`src/rtl/mult_div_unit_if.sv`:
```
// rtl/mult_div_unit_if.sv - issue/result bundle between the execute datapath and the multiply/divide unit
//
// Purpose: groups the operand issue, MTHI/MTLO write and HI/LO result signals of
// mult_div_unit so the datapath connects through a single port.
// Signals:
//   start, op, rs_data, rt_data : operation issue (op 00 MULTU, 01 MULT, 10 DIVU, 11 DIV)
//   mthi, mtlo, wdata           : direct HI/LO writes
//   busy, done, div_by_zero     : status back to the control FSM
//   hi, lo                      : architectural HI/LO registers
// Modports: master = datapath/issuer, slave = mult_div_unit.
interface mult_div_unit_if #(
  parameter int WIDTH = 32
);
  logic             start;
  logic [1:0]       op;
  logic [WIDTH-1:0] rs_data;
  logic [WIDTH-1:0] rt_data;
  logic             mthi;
  logic             mtlo;
  logic [WIDTH-1:0] wdata;
  logic             busy;
  logic             done;
  logic             div_by_zero;
  logic [WIDTH-1:0] hi;
  logic [WIDTH-1:0] lo;

  modport master (
    output start, op, rs_data, rt_data, mthi, mtlo, wdata,
    input  busy, done, div_by_zero, hi, lo
  );

  modport slave (
    input  start, op, rs_data, rt_data, mthi, mtlo, wdata,
    output busy, done, div_by_zero, hi, lo
  );
endinterface

```
`src/rtl/mult_div_unit.sv`:
```
// rtl/mult_div_unit.sv - iterative multiply/divide unit owning the HI/LO registers
//
// Purpose: radix-2 shift-add multiplier and restoring divider, one bit per clock,
// fixed latency of WIDTH+1 edges from an accepted start to the done pulse.
// Ports:
//   clk     : rising-edge clock
//   reset_n : asynchronous active-low reset
//   bus     : mult_div_unit_if slave (issue, MTHI/MTLO, busy/done/div_by_zero, hi/lo)
module mult_div_unit #(
  parameter int WIDTH = 32
) (
  input  logic           clk,
  input  logic           reset_n,
  mult_div_unit_if.slave bus
);

  localparam int CW = $clog2(WIDTH) + 1;

  typedef enum logic [1:0] {S_IDLE, S_MUL, S_DIV, S_FIX} state_t;

  state_t             r_state;
  state_t             w_next;
  logic [2*WIDTH-1:0] r_acc;      // MUL: {partial product, multiplier}; DIV: {remainder, quotient}
  logic [WIDTH-1:0]   r_opnd;     // multiplicand / divisor magnitude
  logic [CW-1:0]      r_cnt;
  logic               r_neg_lo;   // negate product or quotient
  logic               r_neg_hi;   // negate remainder (dividend sign)
  logic               r_is_div;
  logic               r_dz;
  logic [WIDTH-1:0]   r_rs_raw;   // dividend as issued, returned in HI on divide-by-zero
  logic [WIDTH-1:0]   r_hi;
  logic [WIDTH-1:0]   r_lo;
  logic               r_done;
  logic               r_dz_out;

  logic               w_accept;
  logic               w_last;
  logic               w_rs_neg;
  logic               w_rt_neg;
  logic [WIDTH-1:0]   w_rs_mag;
  logic [WIDTH-1:0]   w_rt_mag;
  logic [WIDTH:0]     w_mul_sum;
  logic [2*WIDTH-1:0] w_mul_next;
  logic [WIDTH:0]     w_shift;
  logic [WIDTH:0]     w_trial;
  logic [2*WIDTH-1:0] w_div_next;
  logic [2*WIDTH-1:0] w_prod;
  logic [WIDTH-1:0]   w_fix_hi;
  logic [WIDTH-1:0]   w_fix_lo;

  // A start coinciding with the done pulse is refused so the issuer always sees
  // the completed result before the next operation begins.
  assign w_accept = (r_state == S_IDLE) && bus.start && !r_done;
  assign w_last   = (r_cnt == CW'(WIDTH - 1));

  assign w_rs_neg = bus.op[0] & bus.rs_data[WIDTH-1];
  assign w_rt_neg = bus.op[0] & bus.rt_data[WIDTH-1];
  assign w_rs_mag = w_rs_neg ? -bus.rs_data : bus.rs_data;
  assign w_rt_mag = w_rt_neg ? -bus.rt_data : bus.rt_data;

  // Shift-add: add multiplicand into the upper half when the multiplier LSB is
  // set, then shift the whole accumulator (with carry) right by one.
  assign w_mul_sum  = {1'b0, r_acc[2*WIDTH-1:WIDTH]} + (r_acc[0] ? {1'b0, r_opnd} : '0);
  assign w_mul_next = {w_mul_sum, r_acc[WIDTH-1:1]};

  // Restoring step: shift the next dividend bit into the remainder and keep the
  // subtraction only when it does not borrow.
  assign w_shift    = r_acc[2*WIDTH-1:WIDTH-1];
  assign w_trial    = w_shift - {1'b0, r_opnd};
  assign w_div_next = w_trial[WIDTH] ? {w_shift[WIDTH-1:0], r_acc[WIDTH-2:0], 1'b0}
                                     : {w_trial[WIDTH-1:0], r_acc[WIDTH-2:0], 1'b1};

  assign w_prod = r_neg_lo ? -r_acc : r_acc;

  always_comb begin
    w_fix_hi = w_prod[2*WIDTH-1:WIDTH];
    w_fix_lo = w_prod[WIDTH-1:0];
    if (r_is_div) begin
      if (r_dz) begin
        w_fix_hi = r_rs_raw;
        w_fix_lo = '1;
      end else begin
        w_fix_hi = r_neg_hi ? -r_acc[2*WIDTH-1:WIDTH] : r_acc[2*WIDTH-1:WIDTH];
        w_fix_lo = r_neg_lo ? -r_acc[WIDTH-1:0] : r_acc[WIDTH-1:0];
      end
    end
  end

  always_comb begin
    w_next = r_state;
    case (r_state)
      S_IDLE:  if (w_accept) w_next = bus.op[1] ? S_DIV : S_MUL;
      S_MUL:   if (w_last) w_next = S_FIX;
      S_DIV:   if (w_last) w_next = S_FIX;
      S_FIX:   w_next = S_IDLE;
      default: w_next = S_IDLE;
    endcase
  end

  always_ff @(posedge clk or negedge reset_n) begin
    if (!reset_n) r_state <= S_IDLE;
    else          r_state <= w_next;
  end

  always_ff @(posedge clk or negedge reset_n) begin
    if (!reset_n) begin
      r_acc    <= '0;
      r_opnd   <= '0;
      r_cnt    <= '0;
      r_neg_lo <= 1'b0;
      r_neg_hi <= 1'b0;
      r_is_div <= 1'b0;
      r_dz     <= 1'b0;
      r_rs_raw <= '0;
      r_hi     <= '0;
      r_lo     <= '0;
      r_done   <= 1'b0;
      r_dz_out <= 1'b0;
    end else begin
      r_done   <= 1'b0;
      r_dz_out <= 1'b0;
      case (r_state)
        S_IDLE: begin
          if (w_accept) begin
            r_acc    <= {{WIDTH{1'b0}}, w_rs_mag};
            r_opnd   <= w_rt_mag;
            r_cnt    <= '0;
            r_neg_lo <= w_rs_neg ^ w_rt_neg;
            r_neg_hi <= w_rs_neg;
            r_is_div <= bus.op[1];
            r_dz     <= bus.op[1] && (bus.rt_data == '0);
            r_rs_raw <= bus.rs_data;
          end else if (!bus.start) begin
            if (bus.mthi) r_hi <= bus.wdata;
            if (bus.mtlo) r_lo <= bus.wdata;
          end
        end
        S_MUL: begin
          r_acc <= w_mul_next;
          r_cnt <= r_cnt + 1'b1;
        end
        S_DIV: begin
          r_acc <= w_div_next;
          r_cnt <= r_cnt + 1'b1;
        end
        S_FIX: begin
          r_hi     <= w_fix_hi;
          r_lo     <= w_fix_lo;
          r_done   <= 1'b1;
          r_dz_out <= r_dz;
        end
        default: ;
      endcase
    end
  end

  assign bus.busy        = (r_state != S_IDLE);
  assign bus.done        = r_done;
  assign bus.div_by_zero = r_dz_out;
  assign bus.hi          = r_hi;
  assign bus.lo          = r_lo;

endmodule
```
`src/flat_wrapper.sv`:
```
// flat-port wrapper written by rule: the top's interface ports become plain ports
module mult_div_unit_flat 
#(
  parameter int WIDTH = 32
)
  (clk, reset_n, bus_start, bus_op, bus_rs_data, bus_rt_data, bus_mthi, bus_mtlo, bus_wdata, bus_busy, bus_done, bus_div_by_zero, bus_hi, bus_lo);
  mult_div_unit_if #(.WIDTH(WIDTH)) bus_i ();
  input  logic clk;
  input  logic reset_n;
  input wire logic [$bits(bus_i.start)-1:0] bus_start;
  input wire logic [$bits(bus_i.op)-1:0] bus_op;
  input wire logic [$bits(bus_i.rs_data)-1:0] bus_rs_data;
  input wire logic [$bits(bus_i.rt_data)-1:0] bus_rt_data;
  input wire logic [$bits(bus_i.mthi)-1:0] bus_mthi;
  input wire logic [$bits(bus_i.mtlo)-1:0] bus_mtlo;
  input wire logic [$bits(bus_i.wdata)-1:0] bus_wdata;
  output wire logic [$bits(bus_i.busy)-1:0] bus_busy;
  output wire logic [$bits(bus_i.done)-1:0] bus_done;
  output wire logic [$bits(bus_i.div_by_zero)-1:0] bus_div_by_zero;
  output wire logic [$bits(bus_i.hi)-1:0] bus_hi;
  output wire logic [$bits(bus_i.lo)-1:0] bus_lo;
  assign bus_i.start = bus_start;
  assign bus_i.op = bus_op;
  assign bus_i.rs_data = bus_rs_data;
  assign bus_i.rt_data = bus_rt_data;
  assign bus_i.mthi = bus_mthi;
  assign bus_i.mtlo = bus_mtlo;
  assign bus_i.wdata = bus_wdata;
  assign bus_busy = bus_i.busy;
  assign bus_done = bus_i.done;
  assign bus_div_by_zero = bus_i.div_by_zero;
  assign bus_hi = bus_i.hi;
  assign bus_lo = bus_i.lo;
  mult_div_unit #(.WIDTH(WIDTH)) u_core (.clk(clk), .reset_n(reset_n), .bus(bus_i));
endmodule
```
`config.mk`:
```
export PLATFORM = ihp-sg13g2
export DESIGN_NAME = mult_div_unit_flat
export DESIGN_NICKNAME = d
export VERILOG_FILES = /design/src/rtl/mult_div_unit_if.sv /design/src/rtl/mult_div_unit.sv /design/src/flat_wrapper.sv
export SDC_FILE = /design/constraint.sdc
export NUM_CORES = 1
export LEC_CHECK = 0
export ABC_AREA = 1
export BUFFER_PORTS_ARGS = -buffer_cell sg13g2_buf_2
export CAP_MARGIN = 20
export CELL_PAD_IN_SITES_DETAIL_PLACEMENT = 0
export CELL_PAD_IN_SITES_GLOBAL_PLACEMENT = 1
export CORE_UTILIZATION = 35
export DETAILED_ROUTE_END_ITERATION = 7
export PLACE_DENSITY = 0.76
export SLEW_MARGIN = 25
export SYNTH_ARGS = -nofsm -noshare
export SYNTH_HDL_FRONTEND = slang
export SYNTH_SLANG_ARGS = --single-unit
```
`constraint.sdc`:
```
create_clock -name clk -period 7.33 [get_ports clk]
set_input_delay 1.0995 -clock clk [delete_from_list [all_inputs] [get_ports clk]]
set_output_delay 1.0995 -clock clk [all_outputs]
set_load 0.01 [all_outputs]
```
# After elaboration in Yosys (flattened, before gate mapping)
# Index checks and enable logic that the tools add are counted.
# W data, S select, Z words.
# word_totals
register_bits,206
in_bits,103
output_inout_bits,67
wordCells,80
# classes
add_sub_neg,8
n_eq_ne,10
n_mux,29
bitwise_logic,3
reduce_logical,17
# ops
operator,n
$mux W32,15
$mux W64,3
$pmux W64 S3,1
$neg A32 Y32,4
$pmux W32 S2,2
$neg A64 Y64,1
$add A32 B33 Y33,1
$sub A33 B32 Y33,1
$logic_not A32 Y1,1
$pmux W6 S2,1
$ne A2 B2 Y1 const B,4
$reduce_and A2 Y1,4
$reduce_and A4 Y1,2
$add A6 B1 Y6 const B,1
$eq A6 B5 Y1 const B,1
$mux W2,3
$mux W6,1
$pmux W2 S3,1
$reduce_bool A2 Y1,3
$eq A2 B2 Y1 const B,2
$ne A2 B1 Y1 const B,2
$logic_and A1 B1 Y1,3
$reduce_bool A3 Y1,1
$and A1 B1 Y1,2
6 further kinds,7

# Longest topological paths before layout
# Gate-level depths: netlist of run 1.
# depth
depth_word,5
ltp_mapped,44
mapped_depth_nobuf,43

# Worst setup path before layout of run 1
# Ideal clock, no wire load.
# synth_path
path_kind,input-to-reg
startpoint,in bus_rs_data[1]
endpoint,reg u_core.r_acc[31]
setup_time_ns,0.129
arrival_time_ns,3.711
t_required_ns,7.201
slack_ns,3.490
stages,44
n_path_buf,1
path_cell_list,buf_4 > nor2_2 > nand3_1 > nor2_2 > inv_2 > nor2_2 > inv_2 > nor2_2 > nand3_1 > nor2_2 > inv_2 > nor2_2 > inv_2 > nor2_2 > nand2_2 > nor2_2 > inv_2 > nor2_2 > [... 8 more ...] > inv_2 > nor2_2 > inv_2 > nor2_2 > nand2_2 > nor2_1 > inv_2 > nor2_2 > inv_2 > nor2_2 > inv_2 > nor2_2 > nand2_2 > nor2_2 > nand2_2 > o21ai_1 > nand3_1 > a22oi_1
# synth_between
elab_chain_len,4
# synth_lines
item,line_no,source
from (decl),flat_wrapper.sv:12,input wire logic [$bits(bus_i.rs_data)-1:0] bus_rs_data;
$neg A32 Y32,mult_div_unit.sv:58,assign w_rs_mag = w_rs_neg ? -bus.rs_data : bus.rs_data;
$mux W32,mult_div_unit.sv:58,
$mux W64,mult_div_unit.sv:124,if (w_accept) begin
$pmux W64 S3,mult_div_unit.sv:122,case (r_state)
to (signal assigned),mult_div_unit.sv:125,"r_acc <= {{WIDTH{1'b0}}, w_rs_mag};"
to (signal assigned),mult_div_unit.sv:139,r_acc <= w_mul_next;
to (signal assigned),mult_div_unit.sv:143,r_acc <= w_div_next;
to (decl),mult_div_unit.sv:23,logic [2*WIDTH-1:0] r_acc;
# Every way passes these cells. The select of a mux whose other input is x is not followed.
# A chain may end at the register's enable or synchronous reset.

# Final worst setup path of run 1
# layout_path
startpoint,in bus_rt_data[0]
endpoint,reg u_core.r_opnd[31]
# layout_between
elab_chain_len,2
# layout_lines
item,line_no,source
from (decl),flat_wrapper.sv:13,input wire logic [$bits(bus_i.rt_data)-1:0] bus_rt_data;
$neg A32 Y32,mult_div_unit.sv:59,assign w_rt_mag = w_rt_neg ? -bus.rt_data : bus.rt_data;
$mux W32,mult_div_unit.sv:59,
to (signal assigned),mult_div_unit.sv:126,r_opnd <= w_rt_mag;
to (decl),mult_div_unit.sv:24,logic [WIDTH-1:0] r_opnd;
# Every way passes these cells.

==> impl_metrics.ini, run 1 <==
[logic_synthesis]
yosys_warnings = 1
synth-simple-area-share_pct = 29.9
synthDistinctLibCells = 36
yosysSeqAreaShare_pct = 34.5
syn_nets = 2488
synth_cells = 2385
synth_compound_area_share_pct = 20.9
muxShareOfSynthArea_pct = 0.310
synth_ff_type = dfrbpq_1
avgSynthCellArea_um2 = 12.3
synth_xor_area_share_pct = 3.37
synth_comb_area_leader = simple AND/OR/NAND/NOR gates
mappedNetlistArea_um2 = 29300
ys_ff_latch = 206

[sta]
fin_worst_skew_ns = 0.0120
rsz0062_at_grt = false
finalSetupViolCount = 0
worst_hold_slack_ns = 0.289
maxSlewHeadroom_pct = 77.5
tightest_slew_ns = 0.563
timing_hold_violations_final = 0
maxSlewViolCount = 0
min_period_ns = 4.10
fin_crit_sh_pct = 55.9
setup_tns_ns = 0
setup_slack_ns = 3.23
fmax_mhz = 244
drv_fanout = 0

[clocking]
clk_latency_ns = 0.27
numCtsBuffers = 31
htreeDepth = 2
cts_tree = built
postCtsHoldBufs = 0
cts_root_buffer = buf_16
clkSinkCount = 206
cts_resized = 0
postCtsSetupBuffers = 0
clk_pin_slew_ns = 0.03
cts_max_path_buffers = 3

[worst_setup_path]
critical_path.top_delay_family = simple AND/OR/NAND/NOR gates
critPathCaptureType = flip-flop
crit_slowest_cell = nand3b_1
crit_path_frequent_cell = inv_1
worstSetupStartpointType = primary input
path_buf_inv = 10
required_ns = 7.46
crit_type = primary input to flip-flop
critPathArrivalTime_ns = 4.23
cpPeakStageDelay_ns = 0.20
crit_fanout = 4

[grt]
grt_overflow = 0
grt_usage_pct = 8.88
grt_pass1_vias = 16500
antenna_found_initial = 0
grt_max_degree = 9
grt_pass1_wl_um = 111000

[die]
core_area_um2 = 83000
tapCellCount = 0
die-height_um = 324
start_util_pct = 35.3
die_w_um = 324
pin_count = 170
rows = 76
dieArea_um2 = 105000

[placement]
dp.cells = 2577
dpl_worst_slack_ns = 2.95
io_buffer_count = 169
place_area_um2 = 30600
place_congestion = 0.505
dp_hpwl_um = 60800

[cells_and_area]
final_common_cell = a21oi_1
final_cell_mix = a21oi_1 (302), nor2_1 (251), nand2_1 (247)
layout-drive-gt1-share_pct = 11.1
postLayoutCellArea_um2 = 32100
final_nets = 2713
post-route-util_pct = 38.7
antenna_cells = 0
areaGrowthSynthToFinish_pct = 9.60
fin_cells = 2611

[routing]
drt_iter0_drc = 946
drt-wirelength-per-cell_um = 28.0
ant_nets = 0
routed_wirelength_um = 73100
drc = 0
drt-pass1-iter-count = 5
dr_total_vias = 16700
viasPerCell = 6.41

[power]
p_leak_nw = 3310
p_total_mw = 6.81
power_density_nw_per_um2 = 212
ir_drop_mv = 2.80

[job]
drv_cap = 0

[min_path]
hold_class = flip-flop to flip-flop

[run_status]
status = finished, final reports clean
==> worst min-delay path, stage by stage (launching register included) <==
cell      delay (ns)
dfrbpq_1        0.17
nand2_1         0.04
o21ai_1         0.04
==> flip-flops by register name (all words and copies together) (netlist names) <==
signal / count
u_core.r_acc: 64
u_core.bus.hi: 32
u_core.bus.lo: 32
u_core.r_opnd: 32
u_core.r_rs_raw: 32
u_core.r_cnt: 6
u_core.r_state: 2
u_core.bus.div_by_zero: 1
u_core.bus.done: 1
u_core.r_dz: 1
u_core.r_is_div: 1
u_core.r_neg_hi: 1
u_core.r_neg_lo: 1
==> synth_stat cells (3+ instances only) <==
master,count,share of area [%]
buf_2,13,0.40
nor2b_1,38,1.2
xnor2_1,51,2.5
inv_1,240,4.5
nor3_1,55,1.7
nor3_2,3,0.17
nor4_1,4,0.15
nand2_2,23,0.86
nand3b_1,70,3.0
o21ai_1,235,7.3
buf_1,143,3.5
mux2_1,5,0.31
nand2b_1,83,2.6
a21oi_1,302,9.4
nor2_1,251,6.2
xor2_1,17,0.84
inv_2,20,0.50
a221oi_1,31,1.5
a22oi_1,70,2.6
buf_8,13,1.0
buf_4,11,0.55
nand4_1,5,0.19
and3_1,5,0.22
a21o_1,3,0.13
inv_4,3,0.11
dfrbpq_1,206,34
nor2_2,35,1.3
nand2_1,247,6.1
nand3_1,195,6.0
==> layout make-up <==
cell class	instances	area, um2
Multi-Input combinational cell	1733	16000
Inverter	264	1500
Fill cell	5447	50900
Clock buffer	33	1500
Sequential cell	206	10100
Clock inverter	1	7.26
Timing Repair Buffer	374	3020
==> power by group <==
group | switching [mW] | internal (mW)
Clock | 0.359 | 0.655
Combinational | 2.02 | 1.17
Sequential | 0.304 | 2.30
Total | 2.68 | 4.13
==> worst paths after layout <==
| kind | from | to | slack [ns] | depth (start not counted) |
|---|---|---|---|---|
| worst max-delay path | bus_rt_data[0] | u_core.r_opnd[31]$_DFFE_PN0P_ | 3.23 | 34 |
| worst max register to register | u_core.r_acc[0]$_DFFE_PN0P_ | u_core.bus.hi[8]$_DFFE_PN0P_ | 3.31 | 36 |
| worst min-delay path | u_core.bus.lo[1]$_DFFE_PN0P_ | u_core.bus.lo[1]$_DFFE_PN0P_ | 0.29 | 2 |
| min in group asynchronous | reset_n | u_core.r_neg_hi$_DFFE_PN0P_ | 1.26 | 2 |
| worst min register to register | u_core.bus.lo[1]$_DFFE_PN0P_ | u_core.bus.lo[1]$_DFFE_PN0P_ | 0.29 | 2 |
| max in group asynchronous | reset_n | u_core.bus.lo[8]$_DFFE_PN0P_ | 4.98 | 6 |
==> routing by layer <==
layer / track usage (%) / vias up / wire length [um]
Metal1: - / 8581 / -
Metal2: 21.2 / 7701 / 36400
Metal3: 14.8 / 448 / 33900
Metal4: 0.121 / 0 / 2860
Metal5: 0 / - / 0
==> logic make-up after synthesis <==
family	Yosys count
mux	5
buf+inv	446
simple gates	1018
flops	206
xor+xnor	68
compound gates	642
Note: power is estimated with default switching activity, not from simulation.
==> inputs of run 2 (changes only) <==
--- a/config.mk
+++ b/config.mk
@@ -5,14 +5,14 @@
 export SDC_FILE = /design/constraint.sdc
 export NUM_CORES = 1
 export LEC_CHECK = 0
-export ABC_AREA = 1
+export ABC_AREA = 0
 export BUFFER_PORTS_ARGS = -buffer_cell sg13g2_buf_2
 export CAP_MARGIN = 20
 export CELL_PAD_IN_SITES_DETAIL_PLACEMENT = 0
 export CELL_PAD_IN_SITES_GLOBAL_PLACEMENT = 1
 export CORE_UTILIZATION = 35
 export DETAILED_ROUTE_END_ITERATION = 7
-export PLACE_DENSITY = 0.76
+export PLACE_DENSITY = 0.77
 export SLEW_MARGIN = 25
 export SYNTH_ARGS = -nofsm -noshare
 export SYNTH_HDL_FRONTEND = slang
==> constraint.sdc (replaced) <==
create_clock -name clk -period 3.5 [get_ports clk]
set_input_delay 0.525 -clock clk [delete_from_list [all_inputs] [get_ports clk]]
set_output_delay 0.525 -clock clk [all_outputs]
set_load 0.01 [all_outputs]
==> impl_metrics.ini, run 2 <==
[sta]
fin_worst_skew_ns = 0.0119
timing_hold_violations_final = 0
drv_fanout = 0
finalSetupViolCount = 0
maxSlewViolCount = 0
rsz0062_at_grt = true
min_period_ns = 3.24
fmax_mhz = 309
fin_crit_sh_pct = 92.4
setup_slack_ns = 0.264
tightest_slew_ns = 0.591
maxSlewHeadroom_pct = 76.4

[clocking]
clk_latency_ns = 0.26
cts_resized = 0
numCtsBuffers = 31
postCtsSetupBuffers = 0
htreeDepth = 2
clkSinkCount = 206
cts_tree = built
postCtsHoldBufs = 0
cts_max_path_buffers = 3
cts_root_buffer = buf_16
clk_pin_slew_ns = 0.03

[job]
drv_cap = 0

[worst_setup_path]
cpPeakStageDelay_ns = 0.35
critPathCaptureType = flip-flop
worstSetupStartpointType = flip-flop
r2r_cells = 16
r2r_start = u_core.r_acc[33]$_DFFE_PN0P_
crit_fanout = 6
crit_type = flip-flop to flip-flop
required_ns = 3.63
crit_slowest_cell = nor4_2
cp_cell_sequence = buf_1, nor3_1, and4_1, nand2_1, nor4_2, nand2_1, or4_1, or2_1, nor3_2, nand2_2, nor2_2, a21oi_1, nor3_1, a22oi_1, nand3_1, nand3_1
crit_start = u_core.r_acc[33]$_DFFE_PN0P_
critPathArrivalTime_ns = 3.36
r2r_end = u_core.bus.hi[31]$_DFFE_PN0P_
r2r_slack_ns = 0.26

[grt]
antenna_found_initial = 0
grt_usage_pct = 9.73
grt_pass1_wl_um = 133000
grt_pass1_vias = 18000
grt_max_degree = 9
grt_overflow = 0

[die]
core_area_um2 = 91900
start_util_pct = 35.2
die_w_um = 339
dieArea_um2 = 115000
die-height_um = 339
tapCellCount = 0
rows = 80
pin_count = 170

[logic_synthesis]
synth_top_cell_area_share_pct = 31.2
syn_nets = 2585
synth_common_cells = o21ai_1 (315), buf_1 (270), nand2_1 (261), dfrbpq_1 (206), nor2_1 (159)
avgSynthCellArea_um2 = 13.0
yosys.area.top_type = dfrbpq_1
synth_ff_type = dfrbpq_1
synthDistinctLibCells = 37
yosys_warnings = 1
ys_ff_latch = 206
yosysMostFrequentCell = o21ai_1
mappedNetlistArea_um2 = 32400
synth.area.top_cells = dfrbpq_1 (31%), o21ai_1 (8.8%), xnor2_1 (6.7%)
yosysSeqAreaShare_pct = 31.2
synth_cells = 2482

[power]
power_density_nw_per_um2 = 460
ir_drop_mv = 13.7
p_leak_nw = 3710
p_total_mw = 16.1

[run_status]
status = finished, final reports clean

[routing]
drt-wirelength-per-cell_um = 33.4
dr_total_vias = 18500
drt_iter0_drc = 1517
viasPerCell = 6.96
ant_nets = 0
routed_wirelength_um = 88800
drc = 0
drt-pass1-iter-count = 5

[min_path]
hold_depth = 2
hold_class = flip-flop to flip-flop
worstHoldStart = u_core.r_opnd[18]$_DFFE_PN0P_
min_to = u_core.r_opnd[18]$_DFFE_PN0P_

[cells_and_area]
areaGrowthSynthToFinish_pct = 8.05
largest_register_ffs = 64
layout-drive-gt1-share_pct = 8.84
final_cell_mix = o21ai_1 (315), buf_1 (296), nand2_1 (261)
final_nets = 2761
final_common_cell = o21ai_1
antenna_cells = 0
top_register = u_core.r_acc
fin_cells = 2659

[placement]
dp.cells = 2620
dp_hpwl_um = 73100
io_buffer_count = 169
dpl_worst_slack_ns = 0.197
place_congestion = 0.527
==> run 2: cell types whose count changed in the layout (fill, tap and decap cells not counted), moves of 39 or more <==
cell	before	now
a21oi_1	302	140
inv_1	240	93
xnor2_1	51	149
buf_1	205	296
nand3_1	195	83
xor2_1	17	71
nor2_1	251	159
nand3b_1	70	15
a21o_1	3	55
o21ai_1	235	315
a221oi_1	31	88
mux2_1	5	44
==> run 2: report_power, final <==
part	switching, mW	internal (mW)	total, mW
Combinational	5.18	3.30	8.47
Sequential	0.683	4.79	5.47
Clock	0.766	1.37	2.14
==> run 2: per-layer routing <==
metal   wire length, um  vias to the layer above  GRT usage [%]
Metal5              258                        -         0.0502
Metal4             5010                       15          0.201
Metal3            40500                      776           15.9
Metal2            43000                     8687           23.5
Metal1                -                     9032              -
==> run 2: stage by stage <==
step | utilization (%) | area, um2 | setup TNS [ns] | hold WS (ns)
3_5_place_dp | 36.4 | 33400 | 0 | 0.278
3_3_place_gp | 36.4 | 33400 | 0 | 0.270
6_report | 38.1 | 35000 | 0 | 0.282
2_1_floorplan | - | 32400 | 0 | 0.263
5_1_grt | 38.1 | 35000 | -0.0154 | 0.305
4_1_cts | 38.0 | 34900 | 0 | 0.285
==> run 2: how the worst max path moves through the flow <==
stage                                    end  slack [ns]
2_1_floorplan  u_core.r_opnd[30]$_DFFE_PN0P_        0.58
6_report       u_core.bus.hi[31]$_DFFE_PN0P_        0.26
3_3_place_gp   u_core.r_opnd[30]$_DFFE_PN0P_        0.19
5_1_grt         u_core.r_acc[37]$_DFFE_PN0P_       -0.02
4_1_cts         u_core.r_acc[52]$_DFFE_PN0P_        0.22
3_5_place_dp   u_core.r_opnd[30]$_DFFE_PN0P_        0.20
==> run 2: critical path, delay by kind of cell (launching register included) <==
kind                   cells  cell delay, ns
buffers and inverters      1            0.16
AO/OA/AOI/OAI              2            0.17
flip-flops                 1            0.23
AND/OR/NAND/NOR           13            2.54
==> run 2: cell families (layout without fill, tap and decap cells) <==
logic type	after synthesis	count (layout)	synth area share [%]
AO/OA/AOI/OAI	698	698	22.2
multiplexers	48	48	2.94
AND/OR/NAND/NOR	884	884	24.0
flip-flops	206	206	31.2
buffers and inverters	426	603	9.88
XOR/XNOR	220	220	9.86
==> run 2: cell type report <==
cell class,count,area [um2]
Clock buffer,33,1500
Timing Repair Buffer,475,3790
Multi-Input combinational cell,1850,19100
Inverter,94,513
Clock inverter,1,7.26
Sequential cell,206,10100
Fill cell,5997,56900
==> inputs of run 3 (changes only) <==
--- a/config.mk
+++ b/config.mk
@@ -13,6 +13,7 @@
 export CORE_UTILIZATION = 35
 export DETAILED_ROUTE_END_ITERATION = 7
 export PLACE_DENSITY = 0.77
+export RECOVER_POWER = 50
 export SLEW_MARGIN = 25
 export SYNTH_ARGS = -nofsm -noshare
 export SYNTH_HDL_FRONTEND = slang
==> impl_metrics.ini, run 3 (synthesized netlist as in run 2, its figures left out) <==
[clocking]
cts_max_path_buffers = 3
clk_latency_ns = 0.26
cts_resized = 0
htreeDepth = 2
cts_tree = built
clk_pin_slew_ns = 0.03
clkSinkCount = 206
cts_root_buffer = buf_16
numCtsBuffers = 31

[worst_setup_path]
critPathArrivalTime_ns = 3.34
worstSetupStartpointType = flip-flop
required_ns = 3.62
r2r_start = u_core.r_acc[33]$_DFFE_PN0P_
crit_start = u_core.r_acc[33]$_DFFE_PN0P_
critPathCaptureType = flip-flop
crit_fanout = 6
crit_type = flip-flop to flip-flop

[cells_and_area]
post-route-util_pct = 38.0
multi_input_area_um2 = 19100
seqCellArea_um2 = 10100
fin_cells = 2659
final_cell_mix = buf_1 (365), o21ai_1 (315), nand2_1 (261)
final_common_cell = buf_1
largest_register_ffs = 64
final.fill_count = 6010
antenna_cells = 0
final_nets = 2761
top_register = u_core.r_acc
areaGrowthSynthToFinish_pct = 7.66
layout-drive-gt1-share_pct = 6.24

[routing]
dr_total_vias = 18400
drt_iter0_drc = 1513
viasPerCell = 6.92
routed_wirelength_um = 88700
ant_nets = 0
drt-pass1-iter-count = 5
drt-wirelength-per-cell_um = 33.4
drc = 0

[power]
ir_drop_mv = 13.8
p_leak_nw = 3710
power_density_nw_per_um2 = 459

[die]
core_area_um2 = 91900
die_w_um = 339
tapCellCount = 0
pin_count = 170
dieArea_um2 = 115000
rows = 80
start_util_pct = 35.2
die-height_um = 339

[grt]
grt_max_degree = 9
grt_overflow = 0
grt_pass1_vias = 18000
grt_pass1_wl_um = 133000
antenna_found_initial = 0
grt_usage_pct = 9.73

[run_status]
status = finished, final reports clean

[sta]
finalSetupViolCount = 0
fin_crit_sh_pct = 91.9
fin_worst_skew_ns = 0.0131
drv_fanout = 0
rsz0062_at_grt = true
tightest_slew_ns = 0.577
fmax_mhz = 311
timing_hold_violations_final = 0
maxSlewViolCount = 0
min_period_ns = 3.22
maxSlewHeadroom_pct = 77.0

[min_path]
hold_class = flip-flop to flip-flop
worstHoldStart = u_core.r_opnd[18]$_DFFE_PN0P_

[placement]
dp_hpwl_um = 73100
dp.cells = 2620
place_congestion = 0.527
io_buffer_count = 169

[job]
drv_cap = 0
## run 3: power by group
part	internal, mW	total (mW)	switching (mW)
Sequential	4.79	5.46	0.676
Combinational	3.23	8.41	5.19
Clock	1.37	2.15	0.770
## run 3: final timing paths
| path | endpoint | slack [ns] | depth (start not counted) |
|---|---|---|---|
| worst max-delay path | u_core.r_acc[34]$_DFFE_PN0P_ | 0.28 | 17 |
| worst min-delay path | u_core.r_opnd[18]$_DFFE_PN0P_ | 0.28 | 2 |
| worst max register to register | u_core.r_acc[34]$_DFFE_PN0P_ | 0.28 | 17 |
| worst min register to register | u_core.r_opnd[18]$_DFFE_PN0P_ | 0.28 | 2 |
| max in group asynchronous | u_core.r_acc[50]$_DFFE_PN0P_ | 1.78 | 5 |
| min in group asynchronous | u_core.bus.hi[15]$_DFFE_PN0P_ | 0.77 | 2 |
## run 3: area by class of cell
cell class	instances	share of cell area (%)
sequential	206	28.9
timing repair buffer	475	10.5
clock buffer	33	4.29
multi-input combinational	1850	54.8
inverter	94	1.47
clock inverter	1	0.0208
## run 3: repair_timing
action / in CTS / in global routing
setup endpoints to repair: 0 / 35
setup buffers: 0 / 5
hold buffers: 0 / 0
## run 3: per-layer routing
metal   global-route usage [%]  vias up  wire length, um
Metal1                       -     9027                -
Metal2                    23.5     8670            43100
Metal3                    15.9      706            40600
Metal4                   0.201        8             4910
Metal5                  0.0502        -              142
## run 3: critical path, stage by stage (launching register included)
cell,delay (ns)
dfrbpq_1,0.25
inv_1,0.15
a22oi_1,0.10
nand3b_1,0.20
and3_1,0.16
nor4_2,0.23
o21ai_1,0.10
buf_2,0.12
a221oi_1,0.18
nor4_2,0.11
o21ai_1,0.26
a221oi_1,0.19
nor3_2,0.30
mux2_1,0.25
buf_2,0.16
nand3_1,0.10
xnor2_1,0.12
o21ai_1,0.09
## run 3: metrics by stage
step / worst slack (ns) / instance area (um2) / power, mW / setup TNS, ns / hold slack [ns]
after floorplan: 0.577 / 32400 / 11.4 / 0 / 0.263
after global placement: 0.194 / 33400 / 13.6 / 0 / 0.270
after detailed placement: 0.197 / 33400 / 13.8 / 0 / 0.278
after CTS: 0.220 / 34900 / 16.0 / 0 / 0.285
after global routing: -0.0154 / 34900 / 17.0 / -0.0154 / 0.305
final: 0.285 / 34900 / 16.0 / 0 / 0.282
